===== src/rtl/neuron_update.sv =====
// -----------------------------------------------------------------------------
// neuron_update
//
// Backward-pass companion to the combinational `neuron` forward datapath.
// It holds the N signed Q1.7 weights of one neuron. For each backward step it
// walks the inputs serially, one per cycle. For every element it produces the
// back-propagated error and applies the learning-rate-scaled gradient to the
// weight.
//
// Parameters:
//   N         number of inputs/weights per neuron
//   LR_SHIFT  learning rate is 2^-LR_SHIFT (arithmetic right shift of gradient)
//
// Ports:
//   clk        single clock, all state on rising edge
//   rst        asynchronous active-low reset
//   start      one-cycle request to begin a backward step (sampled in IDLE only)
//   delta      signed Q1.7 output error, captured on accepted start
//   x_flat     signed Q1.7 forward inputs, element i = bits [8i+7:8i]
//   load       write load_data into weight load_idx (IDLE, no start)
//   load_idx   weight index for load; indices >= N are ignored
//   load_data  signed Q1.7 weight value
//   busy       high while a step is in RUN or DONE
//   done       one-cycle pulse after the last weight is updated
//   w_flat     current weights, registered
//   err_flat   back-propagated errors of the last step, registered
// -----------------------------------------------------------------------------
module neuron_update #(
    parameter int unsigned N        = 4,
    parameter int unsigned LR_SHIFT = 3
) (
    input  logic                   clk,
    input  logic                   rst,
    input  logic                   start,
    input  logic [7:0]             delta,
    input  logic [8*N-1:0]         x_flat,
    input  logic                   load,
    input  logic [$clog2(N)-1:0]   load_idx,
    input  logic [7:0]             load_data,
    output logic                   busy,
    output logic                   done,
    output logic [8*N-1:0]         w_flat,
    output logic [8*N-1:0]         err_flat
);

    localparam int unsigned IdxW = $clog2(N);

    typedef enum logic [1:0] {
        StIdle,
        StRun,
        StDone
    } state_e;

    state_e                 state;
    logic [IdxW-1:0]        idx;
    logic signed [7:0]      delta_r;
    logic signed [7:0]      x_r   [N];
    logic signed [7:0]      w_r   [N];
    logic signed [7:0]      err_r [N];
    logic                   busy_r;
    logic                   done_r;

    // Clamp a wide signed value into the signed 8-bit range.
    function automatic logic signed [7:0] sat8(input logic signed [16:0] v);
        if (v > 17'sd127) begin
            return 8'h7F;
        end else if (v < -17'sd128) begin
            return 8'h80;
        end else begin
            return v[7:0];
        end
    endfunction

    // ------------------------------------------------------------------
    // Per-element datapath for the element currently addressed by idx
    // ------------------------------------------------------------------
    logic signed [7:0]  w_cur;
    logic signed [7:0]  x_cur;
    logic signed [15:0] p_w;
    logic signed [15:0] p_x;
    logic signed [15:0] pw_sh;
    logic signed [15:0] g;
    logic signed [16:0] w_wide;
    logic signed [7:0]  err_new;
    logic signed [7:0]  w_new;

    always_comb begin
        w_cur   = w_r[idx];
        x_cur   = x_r[idx];
        p_w     = w_cur * delta_r;
        p_x     = x_cur * delta_r;
        pw_sh   = p_w >>> 7;
        // Gradient kept at full width; the only clamp is on the final weight.
        g       = (p_x >>> 7) >>> LR_SHIFT;
        w_wide  = {{9{w_cur[7]}}, w_cur} - {g[15], g};
        err_new = sat8({pw_sh[15], pw_sh});
        w_new   = sat8(w_wide);
    end

    // Loads with an out-of-range index are dropped.
    logic load_ok;
    assign load_ok = load && (32'(load_idx) < N);

    // ------------------------------------------------------------------
    // Control FSM and all state
    // ------------------------------------------------------------------
    always_ff @(posedge clk or negedge rst) begin
        if (!rst) begin
            state   <= StIdle;
            idx     <= '0;
            delta_r <= '0;
            busy_r  <= 1'b0;
            done_r  <= 1'b0;
            for (int i = 0; i < N; i++) begin
                x_r[i]   <= '0;
                w_r[i]   <= '0;
                err_r[i] <= '0;
            end
        end else begin
            done_r <= 1'b0;
            unique case (state)
                StIdle: begin
                    // start has priority over load in the same cycle.
                    if (start) begin
                        delta_r <= delta;
                        for (int i = 0; i < N; i++) begin
                            x_r[i] <= x_flat[8*i +: 8];
                        end
                        idx    <= '0;
                        busy_r <= 1'b1;
                        state  <= StRun;
                    end else if (load_ok) begin
                        w_r[load_idx] <= load_data;
                    end
                end
                StRun: begin
                    // err_new is built from the pre-update weight.
                    w_r[idx]   <= w_new;
                    err_r[idx] <= err_new;
                    if (idx == IdxW'(N - 1)) begin
                        done_r <= 1'b1;
                        state  <= StDone;
                    end else begin
                        idx <= idx + IdxW'(1);
                    end
                end
                StDone: begin
                    busy_r <= 1'b0;
                    state  <= StIdle;
                end
                default: begin
                    busy_r <= 1'b0;
                    state  <= StIdle;
                end
            endcase
        end
    end

    // ------------------------------------------------------------------
    // Outputs straight from registers
    // ------------------------------------------------------------------
    assign busy = busy_r;
    assign done = done_r;

    for (genvar i = 0; i < N; i++) begin : g_flat
        assign w_flat[8*i +: 8]   = w_r[i];
        assign err_flat[8*i +: 8] = err_r[i];
    end

endmodule

===== config.mk =====
export PLATFORM = asap7
export DESIGN_NAME = neuron_update
export DESIGN_NICKNAME = d
export VERILOG_FILES = /design/src/rtl/neuron_update.sv
export SDC_FILE = /design/constraint.sdc
export NUM_CORES = 1
export LEC_CHECK = 0
export BUFFER_PORTS_ARGS = -buffer_cell BUFx3_ASAP7_75t_R
export CORE_MARGIN = 1
export CORE_UTILIZATION = 35
export CORNER = TC
export CTS_CLUSTER_DIAMETER = 30
export DETAILED_ROUTE_END_ITERATION = 10
export MAX_ROUTING_LAYER = M5
export PLACE_DENSITY_LB_ADDON = 0.25
export SYNTH_ARGS = -nofsm -noshare
export SYNTH_HDL_FRONTEND = slang
export SYNTH_SLANG_ARGS = --single-unit

===== constraint.sdc =====
# times in ps, capacitances in fF
create_clock -name clk -period 4250 [get_ports clk]
set_clock_uncertainty 10 [all_clocks]
set_input_delay 212.5 -clock clk [delete_from_list [all_inputs] [get_ports clk]]
set_output_delay 212.5 -clock clk [all_outputs]
set_load 0.5 [all_outputs]

==> results of run 1 <==
cells in the mapped netlist (10+ instances only):
| cell type | count | area share [%] |
|---|---|---|
| AND2x2 | 64 | 3.6 |
| AND3x1 | 27 | 1.5 |
| AND4x1 | 14 | 0.91 |
| AO21x1 | 72 | 4.0 |
| AO22x1 | 13 | 1.1 |
| AO32x1 | 36 | 2.7 |
| AOI21x1 | 10 | 0.74 |
| BUFx2 | 58 | 2.7 |
| DFFASRHQNx1 | 110 | 26 |
| FAx1 | 91 | 12 |
| INVx1 | 222 | 6.2 |
| MAJx2 | 22 | 1.8 |
| NAND2x1 | 88 | 4.9 |
| NOR2x1 | 107 | 5.9 |
| OA211x2 | 37 | 2.7 |
| OA21x2 | 54 | 3.5 |
| OAI21x1 | 14 | 1.0 |
| OR2x2 | 38 | 2.1 |
| OR3x1 | 50 | 2.8 |
| XNOR2x2 | 50 | 5.1 |
| XOR2x2 | 15 | 1.5 |
through the flow:
step           setup WS [ps]  util [%]  cells  hold WS (ps)  instance area, um2
4_1_cts                 2750      39.1   1600          47.0                 174
3_5_place_dp            2760      38.7   1585          48.5                 173
5_1_grt                 2681      39.1   1600          49.6                 174
6_report                2735      39.1   1600          46.6                 174
2_1_floorplan           2846         -   1369          46.0                 162
3_3_place_gp            2776      38.7   1585          48.2                 173
per-layer routing:
metal	wire, um	track usage [%]	up-vias	part of all wire [%]
M4	284	2.05	93	7.7
M3	1820	16.6	595	49
M6	0	-	0	0
M1	-	-	4151	-
M5	97	2.05	0	2.6
M7	0	-	-	0
M2	1500	20.6	6662	41
worst register-to-register path: cells and delay by family, from the launching register on:
kind                     cells  stage delay (ps)
AO/OA/AOI/OAI               11              374
XOR/XNOR                     3              125
adder cells (fa/ha/maj)      6              372
buffers and inverters        5              328
flip-flops                   1               59
AND/OR/NAND/NOR              7              227
worst paths after layout:
kind | startpoint | end | cells past startpoint
max in group asynchronous | rst | delta_r[6] | 2
min in group asynchronous | rst | w_flat[27] | 1
worst max register to register | idx[1] | w_flat[6] | 32
worst max-delay path | idx[1] | w_flat[6] | 32
worst min-delay path | w_flat[19] | w_flat[19] | 1
worst min register to register | w_flat[19] | w_flat[19] | 1
flip-flops by register name (all words and copies together), names as in the netlist:
name	count
done	1
busy	1
delta_r	8
w_flat	32
state	2
err_flat	32
x_r	32
idx	2
area by class of cell:
cell class                 count  share of cell area [%]
inverter                     224                    5.64
tap                          156                    2.61
tie                          110                    2.76
clock buffer                  11                   0.728
timing repair buffer         125                    6.27
sequential                   110                    23.9
multi-input combinational    860                    57.8
clock inverter                 4                   0.218
cell families after synthesis:
| group | count (synthesis) | share of synthesized area [%] |
|---|---|---|
| flip-flops | 110 | 26.5 |
| buffers and inverters | 289 | 9.56 |
| AO/OA/AOI/OAI | 269 | 19.8 |
| AND/OR/NAND/NOR | 411 | 23.7 |
| other | 1 | 0.0277 |
| XOR/XNOR | 67 | 6.83 |
| adder cells (fa/ha/maj) | 113 | 13.6 |
cell usage in the layout, fill, tap and decap left out, drive strengths merged:
cell type and instances:
NAND2 89, BUF 136, AND4 14, OA31 7
OA22 1, MAJ 22, OA21 54, NAND3 3
AND3 27, AO31 3, AO21 72, AO32 36
AOI21 10, OR2 38, OAI21 14, AOI22 2
AO211 8, NOR3 4, OA211 37, AOI211 5
AND5 2, XNOR2 52, NOR2 109, OR4 9
AO22 13, TIEHI 110, XOR2 15, INV 228
OR3 50, AND2 65, AO222 1, AO221 4
DFFASRHQN 110, FA 91, OR5 1, OAI22 2
==> results.md, run 1 <==
* Main synth FF type: DFFASRHQNx1
* Worst EP arrival at 1560 ps
* PortBufs at 119
* Mapped Area at 158 um2
* Status: finished clean
* Buf/Inv on CP at 5
* Max-cap violations at 0
* RD Place Congestion at 0.627
* CTS tree: built
* DP HPWL at 2890 um
* H-tree levels at 3
* Die span in y at 23.2 um
* Filler cells at 2252
* Die area at 539 um2
* Syn_area_per_cell at 0.125 um2
* Slew Limit Fails at 0
* Slew at the pin with the worst max-slew slack at 249 ps
* Worst-Skew Late Latency at 76 ps
* Boundary Pins at 120
* Tmin final at 1515 ps
* Register bit total from synthesis at 110
* Share of flip-flops with an asynchronous set or reset at 100%
* CP Class: reg2reg
* Post_cts resized at 0
* Fin nets at 1585
* Max transition margin at 22.2%
* Vias in the first global route at 10400
* Synth Warn # at 1
* Largest net degree at the start of global routing at 71
* CP dominant cell by count: FAx1
* WL per Instance at 2.31 um
* Crit-path leading delay family: adder cells
* Sequential share of the synthesized area at 26.5%
* Via count at 11500
* Width of the chip at 23.2 um
* RSZ-0062 raised after global routing: false
* Fin crit share at 35.6%
* Vias per cell at 7.19
* Final hold vios at 0
* Fin Setup TNS at 0 ps
* Critical path endpoint category: flop
* Antenna Nets Post-Route at 0
* Area occupied by multi-input gates at 101 um2
* Post-CTS Setup Inserts at 0
* WP data required at 4295 ps
* Unique masters post-synth at 46
* WL final at 3700 um
* Final setup viols at 0
* Setup crit start kind: flop
* Area Growth Syn to Fin at 10.6%
* Worst Hold Class: reg2reg
* Initial Utilization at 35.4%
* Clock root buffer: BUFx4
* Worst-path fanout max at 70
* Ant diodes at 0
* GRT Util Overall at 11.0%
* CP max stage delay at 129 ps
* Worst-path clk slew at 32 ps
* DR DRC count at 0
* Fmax at 660 MHz
* Share of cells above drive strength 1 at 31.0%
* Number of CTS-inserted buffers at 9
* GR Overflow Total at 0
* Sink Count at 110
* R2R Setup Slk at 2735 ps
* Rows at 78
* Drt pass-1 iters at 4
* Max Buffers Root-to-Sink at 2
* Hold-fix buffers at CTS at 0
* Core ar. at 446 um2
* Syn Inst Count at 1260
* Sequential cell area at 41.7 um2
* Critical-path top delay cell: FAx1
* First-pass GRT wire length at 5710 um
* Number of DRC markers in iteration 0 at 307
Power of run 1 is not shown: default switching activity piles up to over one toggle a cycle in this logic, so the estimate is an artifact.
==> inputs of run 2 (changes only) <==
==> constraint.sdc (replaced) <==
# times in ps, capacitances in fF
create_clock -name clk -period 1280 [get_ports clk]
set_clock_uncertainty 10 [all_clocks]
set_input_delay 64 -clock clk [delete_from_list [all_inputs] [get_ports clk]]
set_output_delay 64 -clock clk [all_outputs]
set_load 0.5 [all_outputs]
==> run 2 against run 1 <==
  * Register-to-register slack worse by 2700 ps
  * Sequential cell count stayed put
  * Clock-buffer cell count is 1 lower
  * First-iteration DRC count grew 6.5%
  * Via count grew 2.2%
  * Sequential share of layout area down 0.73 points
  * Core utilization up 1.2 points
  * Largest cell class unchanged
  * Worst setup slack got worse by 2700 ps
  * Die area did not move
==> results.md, run 2 (synthesis results as in run 1) <==
* Worst Hold Class: in2async (was reg2reg)
* WL M2 at 1480 um (was 1500 um)
* Boundary Pins at 120 (unchanged)
* Drt pass-1 iters at 4 (unchanged)
* Setup crit start kind: flop (unchanged)
* Fin nets at 1652 (was 1585)
* Slew at the pin with the worst max-slew slack at 247 ps (was 249 ps)
* Ant diodes at 0 (unchanged)
* Max transition margin at 22.9% (was 22.2%)
* CP max stage delay at 78 ps (was 129 ps)
* Worst EP arrival at 1283 ps (was 1560 ps)
* Critical-path top delay cell: DFFASRHQNx1 (was FAx1)
* Area Growth Syn to Fin at 14.1% (was 10.6%)
* Vias per cell at 7.04 (was 7.19)
* WL final at 3700 um (about the same)
* RSZ-0062 raised after global routing: false (unchanged)
* Die area at 539 um2 (unchanged)
* Share of cells above drive strength 1 at 34.3% (was 31.0%)
* CP dominant cell by count: FAx1 (unchanged)
* Width of the chip at 23.2 um (unchanged)
* Fmax at 809 MHz (was 660 MHz)
* PortBufs at 119 (unchanged)
* Final setup viols at 0 (unchanged)
* Cells after DPL at 1603 (was 1585)
* CTS tree: built (unchanged)
* Antenna Nets Post-Route at 0 (unchanged)
* Commonest non-fill, non-tap cell in the layout: INVx1 (unchanged)
* CP Class: reg2reg (unchanged)
* GR Overflow Total at 0 (unchanged)
* RD Place Congestion at 0.678 (was 0.627)
* Via count at 11800 (was 11500)
* M4 WL post-DR at 312 um (was 284 um)
* Most frequent cells in the layout: INVx1 (221), BUFx3 (145), DFFASRHQNx1 (110), TIEHIx1 (110), NOR2x1 (106) (was INVx1 (222), BUFx3 (125), DFFASRHQNx1 (110), TIEHIx1 (110), NOR2x1 (107))
* Core ar. at 446 um2 (unchanged)
* Critical path endpoint category: flop (unchanged)
* WL per Instance at 2.22 um (was 2.31 um)
* Tmin final at 1235 ps (was 1515 ps)
* Sink Count at 110 (unchanged)
* Number of CTS-inserted buffers at 9 (unchanged)
* Final hold vios at 0 (unchanged)
* Fin crit share at 96.5% (was 35.6%)
* Largest net degree at the start of global routing at 70 (was 71)
* H-tree levels at 3 (unchanged)
* Clock root buffer: BUFx4 (unchanged)
* Initial Utilization at 35.4% (unchanged)
* First-pass GRT wire length at 5740 um (was 5710 um)
* Number of DRC markers in iteration 0 at 327 (was 307)
* Max-cap violations at 0 (unchanged)
* DP HPWL at 2950 um (was 2890 um)
* Layout Cells excl Fill at 1668 (was 1600)
* Status: finished clean (unchanged)
* Rows at 78 (unchanged)
* Slew Limit Fails at 0 (unchanged)
* Worst-Skew Late Latency at 76 ps (about the same)
* Die span in y at 23.2 um (unchanged)
* Vias in the first global route at 10800 (was 10400)
* WP data required at 1328 ps (was 4295 ps)
* DR DRC count at 0 (unchanged)
* Wire length on M3 at 1810 um (was 1820 um)
* Worst-path clk slew at 32 ps (about the same)
* Worst-path fanout max at 17 (was 70)
* GRT Util Overall at 11.0% (about the same)
* Max Buffers Root-to-Sink at 2 (unchanged)
==> run 2: final timing paths <==
check | from | end | slack (ps) | cells past startpoint
min | rst | w_flat[27] | 10 | 2
max | idx[1] | w_flat[6] | 45 | 35
min reg2reg | w_flat[19] | w_flat[19] | 47 | 1
max in group asynchronous | rst | delta_r[6] | 1091 | 3
min in group clk | load_data[6] | w_flat[22] | 11 | 3
max reg2reg | idx[1] | w_flat[6] | 45 | 35
==> run 2: final cells by class <==
class	count	area [um2]
fillers	2324	266
multi-input cells	860	101
flip-flops and latches	110	41.7
repair buffers	192	16.2
inverters	224	9.84
tie cells	110	4.81
well taps	156	4.55
clock buffers	10	0.991
clock inverters	6	0.569
==> run 2: repair_timing <==
item,in CTS,in global routing
setup buffers,0,4
hold buffers,40,5
resized for setup,0,1
hold endpoints to repair,40,19
endpoints found under the setup margin,0,4
==> run 2: metrics by stage <==
| stage | cell area (um2) | TNS, ps | hold slack [ps] | utilization (%) | setup slack [ps] |
|---|---|---|---|---|---|
| 2_1_floorplan | 164 | -71.2 | 32.8 | - | -22.2 |
| 3_3_place_gp | 175 | 0 | 48.4 | 39.2 | 39.9 |
| 3_5_place_dp | 175 | 0 | 48.1 | 39.2 | 28.5 |
| 4_1_cts | 179 | 0 | 0.690 | 40.2 | 23.6 |
| 5_1_grt | 180 | 0 | -0.0827 | 40.3 | 5.82 |
| 6_report | 180 | 0 | 10.0 | 40.3 | 44.5 |
==> run 2: layer usage <==
metal  vias up  GRT usage, %  share of wire [%]
M6           0             -                  0
M3         663          16.7                 49
M2        6708          20.5                 40
M7           -             -                  0
M5           0          2.15                2.8
M4          95          1.82                8.4
M1        4284             -                  -
==> run 2: critical path, delay by kind of cell, from the launching register on <==
family	cells	cell delay (ps)
buffers and inverters	7	174
flip-flops	1	78
XOR/XNOR	2	75
adder cells (fa/ha/maj)	6	273
AO/OA/AOI/OAI	11	319
AND/OR/NAND/NOR	9	283
Power of run 2 is left out for the same reason.
==> inputs of run 3 (changes only) <==
==> constraint.sdc (replaced) <==
# times in ps, capacitances in fF
create_clock -name clk -period 1280 [get_ports clk]
set_clock_uncertainty 10 [all_clocks]
set_input_delay 256 -clock clk [delete_from_list [all_inputs] [get_ports clk]]
set_output_delay 256 -clock clk [all_outputs]
set_load 0.5 [all_outputs]
==> run 3 against run 2 <==
  * Die area did not move
  * Worst setup slack worse by 0.81 ps
  * Critical path type unchanged
  * Fmax about the same
  * First-iteration DRC count up 8.0%
  * Global-route usage is essentially flat
  * Clock-buffer cell count did not move
  * Final cell count decreased by 2.3%
  * Routed wire length increased by 0.24%
==> results.md, run 3 (synthesis results as in run 1) <==
* Die span in y at 23.2 um (unchanged)
* Tmin final at 1236 ps (was 1235 ps)
* M4 WL post-DR at 301 um (was 312 um)
* Width of the chip at 23.2 um (unchanged)
* Slew at the pin with the worst max-slew slack at 218 ps (was 247 ps)
* Worst-Skew Late Latency at 74 ps (was 76 ps)
* Fin worst setup slack at 43.7 ps (was 44.5 ps)
* Ant diodes at 0 (unchanged)
* Cells after DPL at 1603 (unchanged)
* WL per Instance at 2.28 um (was 2.22 um)
* GR Overflow Total at 0 (unchanged)
* DR DRC count at 0 (unchanged)
* CP max stage delay at 64 ps (was 78 ps)
* Sink Count at 110 (unchanged)
* CTS tree: built (unchanged)
* Fin crit share at 96.6% (was 96.5%)
* Final setup viols at 0 (unchanged)
* Vias per cell at 7.06 (was 7.04)
* PortBufs at 119 (unchanged)
* Layout Cells excl Fill at 1629 (was 1668)
* GRT Util Overall at 11.0% (about the same)
* Dpl ws at 29.9 ps (was 28.5 ps)
* Fin nets at 1613 (was 1652)
* Critical-path top delay cell: FAx1 (was DFFASRHQNx1)
* Initial Utilization at 35.4% (unchanged)
* Clock root buffer: BUFx4 (unchanged)
* H-tree levels at 3 (unchanged)
* Status: finished clean (unchanged)
* WL M2 at 1490 um (was 1480 um)
* Worst Hold Class: reg2reg (was in2async)
* First-pass GRT wire length at 5750 um (was 5740 um)
* CP dominant cell by count: FAx1 (unchanged)
* CP Class: reg2reg (unchanged)
* Area Growth Syn to Fin at 12.5% (was 14.1%)
* Setup crit start kind: flop (unchanged)
* WP data required at 1326 ps (was 1328 ps)
* Wire length on M3 at 1820 um (was 1810 um)
* Fin area at 177 um2 (was 180 um2)
* Share of cells above drive strength 1 at 32.6% (was 34.3%)
* Most frequent cells in the layout: INVx1 (221), BUFx3 (149), DFFASRHQNx1 (110), TIEHIx1 (110), NOR2x1 (106) (was INVx1 (221), BUFx3 (145), DFFASRHQNx1 (110), TIEHIx1 (110), NOR2x1 (106))
* Worst-path clk slew at 33 ps (was 32 ps)
* Core ar. at 446 um2 (unchanged)
* Boundary Pins at 120 (unchanged)
* Number of CTS-inserted buffers at 9 (unchanged)
* DP HPWL at 2940 um (was 2950 um)
* Largest net degree at the start of global routing at 67 (was 70)
* Number of DRC markers in iteration 0 at 353 (was 327)
* Rows at 78 (unchanged)
* Slew Limit Fails at 0 (unchanged)
* Fmax at 809 MHz (about the same)
* Via count at 11500 (was 11800)
* Placed cell area at 175 um2 (unchanged)
* Max transition margin at 31.9% (was 22.9%)
* Worst EP arrival at 1282 ps (was 1283 ps)
* RD Place Congestion at 0.677 (was 0.678)
* Final hold vios at 0 (unchanged)
* Max-cap violations at 0 (unchanged)
* Vias in the first global route at 10800 (about the same)
* WL final at 3710 um (was 3700 um)
* Commonest non-fill, non-tap cell in the layout: INVx1 (unchanged)
* Antenna Nets Post-Route at 0 (unchanged)
* Drt pass-1 iters at 4 (unchanged)
* Worst-path fanout max at 17 (unchanged)
* Critical path endpoint category: flop (unchanged)
* Max Buffers Root-to-Sink at 2 (unchanged)
* Die area at 539 um2 (unchanged)
[run 3: layout make-up]
| cell class | count | area (um2) |
|---|---|---|
| well taps | 156 | 4.55 |
| flip-flops and latches | 110 | 41.7 |
| multi-input cells | 860 | 101 |
| clock buffers | 10 | 1.12 |
| tie cells | 110 | 4.81 |
| fillers | 2268 | 269 |
| clock inverters | 6 | 0.539 |
| inverters | 224 | 9.84 |
| repair buffers | 153 | 13.6 |
[run 3: worst max-delay path, delay by kind of cell, from the launching register on]
family                     cells  cell delay (ps)
adders and majority gates      6              272
AOI/OAI and AO/OA             11              317
and+or+nand+nor                9              281
buffers and inverters          8              194
DFF                            1               61
xor gates and xnor gates       2               74
[run 3: metal layers]
| layer | vias to the layer above | GRT usage [%] | part of all wire [%] |
|---|---|---|---|
| M3 | 595 | 16.6 | 49 |
| M1 | 4209 | - | - |
| M6 | 0 | - | 0 |
| M4 | 89 | 2.12 | 8.1 |
| M7 | - | - | 0 |
| M2 | 6602 | 20.6 | 40 |
| M5 | 0 | 1.76 | 2.6 |
[run 3: path summary, 6_finish.rpt]
path                            startpoint         end  slack, ps  cells after the start
min in group asynchronous              rst  w_flat[11]        191                      1
worst max register to register      idx[1]   w_flat[6]         44                     36
worst max-delay path                idx[1]   w_flat[6]         44                     36
worst min-delay path            w_flat[19]  w_flat[19]         48                      1
max in group asynchronous              rst  delta_r[6]        908                      2
worst min register to register  w_flat[19]  w_flat[19]         48                      1
[run 3: timing repair]
item / CTS / global route
setup buffers: 0 / 9
hold buffers: 0 / 0
setup endpoints to repair: 0 / 4
resized for setup: 0 / 5
[run 3: through the flow]
step | TNS, ps | hold slack, ps | utilization, %
3_5_place_dp | 0 | 48.3 | 39.2
5_1_grt | -2.41 | 48.7 | 39.8
2_1_floorplan | -71.2 | 46.0 | -
4_1_cts | 0 | 47.4 | 39.5
3_3_place_gp | 0 | 48.4 | 39.2
6_report | 0 | 47.7 | 39.8
Power of run 3 is left out for the same reason.
